### config.mk
export PLATFORM = ihp-sg13g2
export DESIGN_NAME = relu_pool_feeder
export DESIGN_NICKNAME = d
export VERILOG_FILES = /design/src/rtl/vgg_pkg.sv /design/src/rtl/pool_pos_tracker.sv /design/src/rtl/relu_pool_feeder.sv
export SDC_FILE = /design/constraint.sdc
export NUM_CORES = 1
export LEC_CHECK = 0
export BUFFER_PORTS_ARGS = -buffer_cell sg13g2_buf_1
export CORE_UTILIZATION = 30
export DETAILED_ROUTE_END_ITERATION = 10
export PLACE_DENSITY = 0.57
export SLEW_MARGIN = 30
export SYNTH_ARGS = -nofsm -noshare
export SYNTH_HDL_FRONTEND = slang
export SYNTH_SLANG_ARGS = --single-unit
### constraint.sdc
create_clock -name clk -period 1.65 [get_ports clk]
set_clock_uncertainty 0.15 [all_clocks]
set_input_delay 0.0825 -clock clk [delete_from_list [all_inputs] [get_ports clk]]
set_output_delay 0.0825 -clock clk [all_outputs]
set_load 0.05 [all_outputs]
### src/rtl/vgg_pkg.sv
`default_nettype none
// ============================================================================
// Module   : vgg_pkg
// Brief    : Shared widths, FSM state encoding and ReLU helper for the VGG16
//            datapath stages.
// Revision : 1.0 - initial release
// ============================================================================
package vgg_pkg;

    localparam int c_data_width = 32;
    localparam int c_cnt_w      = 16;

    typedef enum logic [0:0] {
        ST_IDLE   = 1'b0,
        ST_STREAM = 1'b1
    } state_t;

    // True when the pixel passes through ReLU unchanged (sign bit clear).
    function automatic logic relu_pass(input logic sign_bit);
        return ~sign_bit;
    endfunction

endpackage
`default_nettype wire

### src/rtl/pool_pos_tracker.sv
`default_nettype none
// ============================================================================
// Module   : pool_pos_tracker
// Brief    : Raster row/column tracking with stride phase counters; flags
//            stride-aligned window completion and the last pixel of a frame.
// Revision : 1.0 - initial release
// ============================================================================
module pool_pos_tracker
    import vgg_pkg::*;
#(
    parameter int IMG_W  = 8,
    parameter int IMG_H  = 8,
    parameter int POOL_K = 3,
    parameter int STRIDE = 2,
    parameter int CNT_W  = c_cnt_w
) (
    input  logic clk,
    input  logic rst,
    input  logic i_clear,
    input  logic i_adv,
    output logic o_win_flag,
    output logic o_eof
);

    localparam logic [CNT_W-1:0] c_k_edge   = CNT_W'(POOL_K - 1);
    localparam logic [CNT_W-1:0] c_ph_last  = CNT_W'(STRIDE - 1);
    localparam logic [CNT_W-1:0] c_col_last = CNT_W'(IMG_W - 1);
    localparam logic [CNT_W-1:0] c_row_last = CNT_W'(IMG_H - 1);

    logic [CNT_W-1:0] r_col;
    logic [CNT_W-1:0] r_row;
    logic [CNT_W-1:0] r_col_ph;
    logic [CNT_W-1:0] r_row_ph;
    logic             w_col_last;
    logic             w_row_last;

    assign w_col_last = (r_col == c_col_last);
    assign w_row_last = (r_row == c_row_last);
    assign o_eof      = w_col_last & w_row_last;

    // Phase counters hold (pos - (K-1)) mod STRIDE once pos reaches K-1.
    assign o_win_flag = (r_row >= c_k_edge) && (r_col >= c_k_edge) &&
                        (r_row_ph == '0) && (r_col_ph == '0);

    always_ff @(posedge clk or negedge rst) begin
        if (!rst) begin
            r_col    <= '0;
            r_row    <= '0;
            r_col_ph <= '0;
            r_row_ph <= '0;
        end else if (i_clear) begin
            r_col    <= '0;
            r_row    <= '0;
            r_col_ph <= '0;
            r_row_ph <= '0;
        end else if (i_adv) begin
            if (w_col_last) begin
                r_col    <= '0;
                r_col_ph <= '0;
                if (w_row_last) begin
                    r_row    <= '0;
                    r_row_ph <= '0;
                end else begin
                    r_row <= r_row + CNT_W'(1);
                    if (r_row >= c_k_edge)
                        r_row_ph <= (r_row_ph == c_ph_last) ? '0 : r_row_ph + CNT_W'(1);
                end
            end else begin
                r_col <= r_col + CNT_W'(1);
                if (r_col >= c_k_edge)
                    r_col_ph <= (r_col_ph == c_ph_last) ? '0 : r_col_ph + CNT_W'(1);
            end
        end
    end

endmodule
`default_nettype wire

### src/rtl/relu_pool_feeder.sv
`default_nettype none
// ============================================================================
// Module   : relu_pool_feeder
// Brief    : ReLU stage feeding the 3x3 max-pool; frame FSM, window strobe
//            delay line, window count and overrun status.
// Revision : 1.0 - initial release
// ============================================================================
module relu_pool_feeder
    import vgg_pkg::*;
#(
    parameter int DATA_WIDTH = c_data_width,
    parameter int IMG_W      = 8,
    parameter int IMG_H      = 8,
    parameter int POOL_K     = 3,
    parameter int STRIDE     = 2,
    parameter int WIN_DLY    = 2,
    parameter int CNT_W      = c_cnt_w
) (
    input  logic                  clk,
    input  logic                  rst,
    input  logic                  i_start,
    input  logic [DATA_WIDTH-1:0] i_data,
    input  logic                  i_valid,
    output logic [DATA_WIDTH-1:0] o_data,
    output logic                  o_valid,
    output logic                  o_win_valid,
    output logic                  o_frame_done,
    output logic [CNT_W-1:0]      o_win_cnt,
    output logic                  o_overrun
);

    state_t r_state;
    logic   w_stream;
    logic   w_accept;
    logic   w_eof;
    logic   w_win_flag;
    logic   w_win_hit;
    logic   w_win_pre;

    assign w_stream  = (r_state == ST_STREAM);
    // A restart drops the concurrent pixel unless it is the frame's last one.
    assign w_accept  = i_valid & w_stream & (~i_start | w_eof);
    assign w_win_hit = w_accept & w_win_flag;

    pool_pos_tracker #(
        .IMG_W  (IMG_W),
        .IMG_H  (IMG_H),
        .POOL_K (POOL_K),
        .STRIDE (STRIDE),
        .CNT_W  (CNT_W)
    ) u_pos (
        .clk        (clk),
        .rst        (rst),
        .i_clear    (i_start),
        .i_adv      (w_accept),
        .o_win_flag (w_win_flag),
        .o_eof      (w_eof)
    );

    generate
        if (WIN_DLY == 0) begin : g_no_dly
            assign w_win_pre = w_win_hit;
        end else begin : g_dly_line
            logic [WIN_DLY-1:0] r_dly;
            always_ff @(posedge clk or negedge rst) begin
                if (!rst) begin
                    r_dly <= '0;
                end else if (i_start) begin
                    r_dly <= '0;
                end else begin
                    r_dly[0] <= w_win_hit;
                    for (int i = 1; i < WIN_DLY; i++)
                        r_dly[i] <= r_dly[i-1];
                end
            end
            assign w_win_pre = r_dly[WIN_DLY-1];
        end
    endgenerate

    always_ff @(posedge clk or negedge rst) begin
        if (!rst) begin
            r_state      <= ST_IDLE;
            o_data       <= '0;
            o_valid      <= 1'b0;
            o_win_valid  <= 1'b0;
            o_frame_done <= 1'b0;
            o_win_cnt    <= '0;
            o_overrun    <= 1'b0;
        end else begin
            o_valid      <= w_accept;
            o_frame_done <= w_accept & w_eof;
            if (w_accept)
                o_data <= relu_pass(i_data[DATA_WIDTH-1]) ? i_data : '0;
            if (i_valid && !w_stream)
                o_overrun <= 1'b1;

            if (i_start) begin
                o_win_valid <= 1'b0;
                o_win_cnt   <= '0;
            end else begin
                o_win_valid <= w_win_pre;
                if (w_win_pre)
                    o_win_cnt <= o_win_cnt + CNT_W'(1);
            end

            case (r_state)
                ST_IDLE:   if (i_start) r_state <= ST_STREAM;
                ST_STREAM: if (w_accept && w_eof && !i_start) r_state <= ST_IDLE;
                default:   r_state <= ST_IDLE;
            endcase
        end
    end

endmodule
`default_nettype wire

==> results_dict.tcl, run 1 <==
set metrics [dict create \
    drc 0 \
    fanout_violations 1 \
    cts_sinks 118 \
    dieWidth_um 230.2 \
    yosysTopAreaCellShare 0.5056 \
    dpl_worst_slack_ns 0.04466 \
    drt-total-wl_um 23340 \
    initial_core_util 0.3044 \
    grtUsagemetal2 0.1502 \
    p_int_w 0.007017 \
    setup_slack_ns 0.08811 \
    synth_top_cell_by_area "dfrbpq_1" \
    root_buffer "buf_8" \
    p_comb_frac 0.053 \
    layout.nets 943 \
    core_area_um2 37570 \
    io_buffers 86 \
    metal3_usage 0.09348 \
    n_antenna_cell 0 \
    synth-seq-cells 118 \
    final_area_um2 14560 \
    leakage_nw 1524 \
    die-area_um2 53010 \
    htreeDepth 5 \
    final_cell_mix "162 x buf_1, 118 x dfrbpq_1, 75 x a21oi_1" \
    gr-usage-all-layers 0.05954 \
    place.gp.congestion 0.5420 \
    layout_commonest_cell "buf_1" \
    cts_made_buffers 49 \
    row_count 51 \
    routedWlPerCell_um 25.50 \
    setup_violations 0 \
    worst_slew_pin_slew_ns 0.3264 \
    grt_pass1_vias 5716 \
    finalCritPeriodShare 0.9466 \
    antenna_left 0 \
    overflow 0 \
    drv_slew 0 \
    power.switching_w 0.001447 \
    fmax_ghz 0.6402 \
    violations "fanout limit" \
    synth_fp_nets 720 \
    syn_area_per_cell_um2 16.72 \
    drt_iter0_drc 290 \
    cts_tree "done" \
    top_usage_layer "Metal2" \
    dr_total_vias 5519 \
    critPathMaxFanout 7 \
    synth_cell_types 37 \
    crit_type "reg2reg" \
    grt_max_degree 17 \
    pin_count 88 \
    slew_headroom 0.8698 \
    end_kind "flip-flop" \
    grt_pass1_wl_um 37310 \
    clk_pin_slew_ns 0.02 \
    firstDrtPassIters 5 \
    use_metal4 0 \
    start_kind "flip-flop" \
    hold_slack_ns 0.01506 \
    die_height_um 230.2 \
    ir_drop_v 0.006198 \
    pwr-share-clk 0.473 \
    syn_to_final_growth_pct 27.31 \
    netlist_top_cells_area "dfrbpq_1 51%, a21oi_1 6.0%, nand2_1 4.2%" \
    layout-drive-gt1-share 0.1071 \
    arrival_ns 1.66 \
    total_power_w 0.008466 \
    synth_cells 684 \
    drv_cap 0 \
    clk_path_buf_depth 3 \
    taps 0 \
    power_frac_seq 0.473 \
    viasPerCell 6.032 \
    holdCritPathClass "in2async" \
    ys_warn_count 1 \
    status "complete, but fails checks" \
    seq_area_frac_synth 0.5056 \
    worstPathRequired_ns 1.74 \
    antenna_found_initial 0 \
    p_per_area_nw_per_um2 581.6 \
    layout_min_cycle_time_ns 1.562 \
    switching_share 0.1709 \
    hold_viol_final 0 \
    synth_area_um2 11430 \
    post-dp-hpwl_um 17100 \
    dpl_cell_area_um2 12360 \
    clk_latency_ns 0.36 \
]
[cells in the mapped netlist]
cell / n
a21o_1: 32
a21oi_1: 75
a21oi_2: 1
a221oi_1: 2
a22oi_1: 3
and2_1: 11
and3_1: 6
and4_1: 10
and4_2: 1
buf_1: 40
buf_2: 1
buf_4: 11
buf_8: 5
dfrbpq_1: 118
inv_1: 21
mux2_1: 12
nand2_1: 66
nand2b_1: 3
nand3_1: 34
nand3b_1: 1
nand4_1: 28
nor2_1: 62
nor2_2: 1
nor2b_1: 9
nor3_1: 18
nor3_2: 1
nor4_1: 16
nor4_2: 3
o21ai_1: 27
or2_1: 3
or2_2: 2
or3_1: 13
or4_1: 6
or4_2: 1
tielo: 1
xnor2_1: 14
xor2_1: 26
[cell families after synthesis]
family	Yosys count	share of synthesized area
compound gates	140	0.1231
xor+xnor	40	0.05078
buf+inv	78	0.06046
flops	118	0.5056
mux	12	0.01904
other cells	1	0.0006347
simple gates	295	0.2404
[cell type report]
cell class,count,area (µm²)
clock buffer,49,1504
clock inverter,10,54.43
fill,2359,23010
inverter,21,114.3
multi-input combinational,487,4991
sequential,118,5781
tie,1,7.258
timing repair buffer,229,2105
[path summary, 6_finish.rpt]
path	from	end	slack, ns	cells past startpoint
max	u_pos.r_col[13]	u_pos.r_row[5]	0.09	6
min	rst	u_pos.r_col[3]	0.02	1
max reg2reg	u_pos.r_col[13]	u_pos.r_row[5]	0.09	6
min reg2reg	g_dly_line.r_dly[0]	g_dly_line.r_dly[1]	0.13	1
max in group asynchronous	rst	o_data[22]	0.86	3
min in group clk	i_data[31]	o_data[2]	0.09	5
[stage by stage]
| step | utilization | cells | TNS, ns |
|---|---|---|---|
| 2_1_floorplan | - | 684 | 0 |
| 3_3_place_gp | 0.3289 | 818 | 0 |
| 3_5_place_dp | 0.3289 | 818 | 0 |
| 4_1_cts | 0.3848 | 910 | 0 |
| 5_1_grt | 0.3875 | 915 | -0.08172 |
| 6_report | 0.3875 | 915 | 0 |
[per-layer routing]
layer,up-vias,routed length [µm]
Metal5,-,0
Metal4,0,469
Metal3,82,10340
Metal2,2497,12530
Metal1,2940,-
[power groups by stage]
stage	logic [W]	registers (W)	clock network [W]
floorplan	0.000122	0.00416	0
global placement	0.000404	0.00404	0
detailed placement	0.000406	0.00404	0
CTS	0.000454	0.00401	0.00407
global route	0.000491	0.00401	0.00422
finish	0.000452	0.00401	0.00401
[repair_timing]
action                                  in CTS  in global routing
endpoints found under the setup margin       0                 57
resized for setup                            0                 15
hold buffers                                33                  0
hold endpoints to repair                    35                  0
setup buffers                                0                  5
[worst max-delay path, cell delays in order (launching register included)]
cell,delay (ns)
dfrbpq_1,0.20
nor3_1,0.17
and4_2,0.24
a22oi_1,0.17
buf_1,0.18
nor3_1,0.13
mux2_1,0.18
[registers in the layout (all words and copies together) (netlist names)]
register and flops:
g_dly_line.r_dly 2, r_state 1, o_overrun 1, o_valid 1, u_pos.r_col 16, o_frame_done 1
u_pos.r_col_ph 16, u_pos.r_row 16, o_win_cnt 16, o_data 31, o_win_valid 1, u_pos.r_row_ph 16
Power figures use the tool's default switching activity.
==> run 2: changes to the inputs <==
--- a/config.mk
+++ b/config.mk
@@ -8,7 +8,6 @@
 export BUFFER_PORTS_ARGS = -buffer_cell sg13g2_buf_1
 export CORE_UTILIZATION = 30
 export DETAILED_ROUTE_END_ITERATION = 10
-export PLACE_DENSITY = 0.57
 export SLEW_MARGIN = 30
 export SYNTH_ARGS = -nofsm -noshare
 export SYNTH_HDL_FRONTEND = slang
==> results_dict.tcl, run 2 (synthesis gave the netlist of run 1 again) <==
set metrics [dict create \
    largest_reg_flops 31 \
    status "complete, but fails checks" \
    hold_slack_ns 0.03411 \
    die_height_um 230.2 \
    htreeDepth 5 \
    core_area_um2 37570 \
    grt_max_degree 17 \
    viasPerCell 6.071 \
    place.gp.congestion 0.5382 \
    clk_latency_ns 0.37 \
    taps 0 \
    drt-total-wl_um 23360 \
    clk_path_buf_depth 3 \
    finalCritPeriodShare 0.9404 \
    metal3_length_um 10350 \
    layout.nets 945 \
    row_count 51 \
    die-area_um2 53010 \
    drc 0 \
    dr_total_vias 5567 \
    fanout_violations 1 \
    p_per_area_nw_per_um2 580.2 \
    pin_count 88 \
    grt_pass1_wl_um 37350 \
    slew_headroom 0.8497 \
    clk_pin_slew_ns 0.02 \
    min_path_cells 5 \
    n_antenna_cell 0 \
    setup_violations 0 \
    antenna_found_initial 0 \
    final_cell_mix "165 x buf_1, 118 x dfrbpq_1, 75 x a21oi_1" \
    top_register "o_data" \
    ir_drop_v 0.01090 \
    layout_min_cycle_time_ns 1.552 \
    firstDrtPassIters 4 \
    cts_tree "done" \
    cts_sinks 118 \
    critPathMaxFanout 7 \
    layout_commonest_cell "buf_1" \
    drv_cap 0 \
    end_kind "flip-flop" \
    grt_pass1_vias 5835 \
    dieWidth_um 230.2 \
    reg2regPathDepth 8 \
    worst_slew_pin_slew_ns 0.3769 \
    fmax_ghz 0.6444 \
    wl_metal2_um 12480 \
    drt_iter0_drc 272 \
    cts_made_buffers 49 \
    gr-usage-all-layers 0.05962 \
    leakage_nw 1530 \
    start_kind "flip-flop" \
    hold_viol_final 0 \
    total_power_w 0.008483 \
    holdCritPathClass "in2reg" \
    arrival_ns 1.65 \
    layout-drive-gt1-share 0.1036 \
    wl_metal4_um 466 \
    crit_type "reg2reg" \
    worstPathRequired_ns 1.75 \
    io_buffers 86 \
    routedWlPerCell_um 25.48 \
    root_buffer "buf_8" \
    syn_to_final_growth_pct 27.86 \
    overflow 0 \
    antenna_left 0 \
    violations "fanout limit" \
    post-dp-hpwl_um 16830 \
    initial_core_util 0.3044 \
    drv_slew 0 \
]
[run 2: cell count changes in the layout (fill, tap and decap cells not counted)]
cell,change
nor2_1,+1
nand2_1,+1
buf_2,-5
nand2_2,-1
buf_8,+4
nor2_2,-1
buf_1,+3
[run 2: path summary, 6_finish.rpt]
check                                    start             endpoint  slack, ns
max                            u_pos.r_row[14]           o_data[13]        0.1
min                                 i_data[31]           o_data[21]       0.03
max reg2reg                    u_pos.r_row[14]           o_data[13]        0.1
min reg2reg                g_dly_line.r_dly[0]  g_dly_line.r_dly[1]       0.13
max in group asynchronous                  rst   u_pos.r_row_ph[12]       0.97
min in group asynchronous                  rst   u_pos.r_col_ph[11]       0.07
[run 2: through the flow]
stage	util	instance area (µm²)	setup WS (ns)	setup TNS (ns)	instances
after floorplan	-	11430	0.1031	0	684
after global placement	0.3288	12350	-0.001912	-0.001958	813
after CTS	0.3863	14510	0.01756	0	910
after global routing	0.3892	14620	-0.01049	-0.01049	917
after detailed placement	0.3290	12360	-0.04033	-0.6224	814
final	0.3892	14620	0.09827	0	917
[run 2: where the power goes]
part | internal, W | switching, W
combinational | 0.000159 | 0.000300
clock | 0.00289 | 0.00113
sequential | 0.00398 | 0.0000277
total | 0.00702 | 0.00146
[run 2: worst max-delay path, stage by stage (launching register included)]
cell and delay (ns):
dfrbpq_1 0.19, or4_1 0.25, or2_2 0.16, nor3_1 0.11, buf_4 0.14, buf_8 0.08
buf_1 0.14, a21oi_1 0.10, a21o_1 0.11
[run 2: final cells by class]
type | instances | area, µm²
clock buffers | 49 | 1504
multi-input cells | 487 | 4984
inverters | 21 | 114.3
flip-flops and latches | 118 | 5781
clock inverters | 10 | 54.43
tie cells | 1 | 7.258
fillers | 2330 | 22950
repair buffers | 231 | 2175
[run 2: per-layer routing]
layer / part of all wire / vias up / track usage
Metal5: 0.0029 / - / 0
Metal4: 0.020 / 10 / 0
Metal3: 0.44 / 93 / 0.09623
Metal2: 0.53 / 2521 / 0.1471
Metal1: - / 2943 / -
[run 2: repair_timing]
action                     CTS  global route
setup endpoints to repair   34            50
setup buffers                4             7
pin swaps                    4             5
hold endpoints to repair    43             0
resized for setup            0             7
hold buffers                33             0
==> run 3: changes to the inputs <==
--- a/config.mk
+++ b/config.mk
@@ -7,6 +7,7 @@
 export LEC_CHECK = 0
 export BUFFER_PORTS_ARGS = -buffer_cell sg13g2_buf_1
 export CORE_UTILIZATION = 30
+export CTS_BUF_LIST = sg13g2_buf_8
 export DETAILED_ROUTE_END_ITERATION = 10
 export SLEW_MARGIN = 30
 export SYNTH_ARGS = -nofsm -noshare
==> results_dict.tcl, run 3 (synthesis gave the netlist of run 1 again) <==
set metrics [dict create \
    cts_sinks 118 \
    holdCritPathClass "in2reg" \
    largest_reg_flops 31 \
    worstPathRequired_ns 1.69 \
    firstDrtPassIters 4 \
    io_buffers 86 \
    cts_made_buffers 49 \
    end_kind "flip-flop" \
    layout_commonest_cell "buf_1" \
    wl_metal2_um 12670 \
    post-dp-hpwl_um 16830 \
    finalCritPeriodShare 0.9430 \
    dr_total_vias 5545 \
    crit_chain "nor4_2, and4_2, nand4_1, a21oi_2, buf_8, buf_1, a21o_1" \
    post-route-util 0.3788 \
    dpl_cell_area_um2 12360 \
    overflow 0 \
    start_kind "flip-flop" \
    multi_input_area_um2 4984 \
    leakage_nw 1542 \
    final_cell_mix "163 x buf_1, 118 x dfrbpq_1, 75 x a21oi_1" \
    pin_count 88 \
    crit_type "reg2reg" \
    ir_drop_v 0.007238 \
    die_height_um 230.2 \
    clk_path_buf_depth 3 \
    place.gp.congestion 0.5382 \
    clk_latency_ns 0.31 \
    grt_pass1_wl_um 37360 \
    dieWidth_um 230.2 \
    p_per_area_nw_per_um2 538.4 \
    row_count 51 \
    critPathMaxFanout 7 \
    gr-usage-all-layers 0.05971 \
    layout.nets 942 \
    setup_violations 0 \
    setup_slack_ns 0.09402 \
    metal3_length_um 10410 \
    arrival_ns 1.59 \
    fmax_ghz 0.6427 \
    routedWlPerCell_um 25.61 \
    dpl_worst_slack_ns -0.04033 \
    final_area_um2 14230 \
    hold_viol_final 0 \
    status "complete, but fails checks" \
    layout-drive-gt1-share 0.1039 \
    antenna_left 0 \
    antenna_found_initial 0 \
    max_stage_delay_ns 0.27 \
    taps 0 \
    violations "fanout limit" \
    viasPerCell 6.067 \
    n_antenna_cell 0 \
    syn_to_final_growth_pct 24.47 \
    slowest_stage "and4_2" \
    num-fill-cells 2360 \
    grt_max_degree 17 \
    drv_cap 0 \
    cts_tree "done" \
    clk_pin_slew_ns 0.02 \
    regArea_um2 5781 \
    drt_iter0_drc 244 \
    fanout_violations 1 \
    top_register "o_data" \
    worst_slew_pin_slew_ns 0.3629 \
    initial_core_util 0.3044 \
    drc 0 \
    grt_pass1_vias 5834 \
    die-area_um2 53010 \
    core_area_um2 37570 \
    layout_min_cycle_time_ns 1.556 \
    htreeDepth 5 \
    wl_metal4_um 324 \
    slew_headroom 0.8552 \
    root_buffer "buf_8" \
    drv_slew 0 \
    drt-total-wl_um 23410 \
]
[run 3: changes by cell type in the layout (fill, tap and decap cells not counted), sizes merged]
cell / before / now
dlygate4sd3: 33 / 32
buf: 247 / 245
[run 3: final cells by class]
cell class                      instances  area share
Timing Repair Buffer                  228      0.1501
Tie cell                                1   0.0005099
Clock inverter                         10    0.003825
Multi-Input combinational cell        487      0.3502
Sequential cell                       118      0.4062
Inverter                               21    0.008032
Clock buffer                           49     0.08121
[run 3: per-stage QoR]
stage                     hold WS (ns)  setup TNS [ns]  cells  power (W)
final                          0.03949               0    914   0.007663
after floorplan                0.02951               0    684   0.004281
after global routing           0.04130        -0.01753    914   0.007891
after detailed placement        0.1191         -0.6224    814   0.004445
after CTS                      0.02595               0    909   0.007713
after global placement          0.1167       -0.001958    813   0.004441
[run 3: per-layer routing]
| layer | GRT usage | up-vias | part of all wire |
|---|---|---|---|
| Metal1 | - | 2944 | - |
| Metal2 | 0.1481 | 2528 | 0.54 |
| Metal3 | 0.09571 | 73 | 0.44 |
| Metal5 | 0 | - | 0 |
| Metal4 | 0 | 0 | 0.014 |
[run 3: timing repair]
| action | 4_1_cts | 5_1_grt |
|---|---|---|
| hold buffers | 32 | 0 |
| endpoints found under the setup margin | 34 | 55 |
| setup buffers | 4 | 5 |
| gates cloned | 0 | 0 |
| gates resized for setup | 0 | 9 |
| pin swaps | 4 | 4 |
| hold endpoints to repair | 32 | 0 |
[run 3: path summary, 6_finish.rpt]
check | from | to | slack [ns] | cells past startpoint
max in group asynchronous | rst | u_pos.r_row_ph[1] | 0.92 | 3
max | u_pos.r_col[14] | o_data[24] | 0.09 | 7
min in group asynchronous | rst | u_pos.r_col_ph[11] | 0.11 | 1
max reg2reg | u_pos.r_col[14] | o_data[24] | 0.09 | 7
min | i_start | u_pos.r_col[6] | 0.04 | 3
min reg2reg | g_dly_line.r_dly[0] | g_dly_line.r_dly[1] | 0.13 | 1
[run 3: power breakdown]
group | switching [W] | internal [W]
Clock | 0.00102 | 0.00218
Combinational | 0.000300 | 0.000157
Sequential | 0.0000277 | 0.00398
Total | 0.00134 | 0.00632
[run 3: worst max-delay path: cells and delay by family (launching register included)]
kind / cells / cell delay (ns)
AND/OR/NAND/NOR: 3 / 0.63
AO/OA/AOI/OAI: 2 / 0.24
buffers and inverters: 2 / 0.23
flip-flops: 1 / 0.20
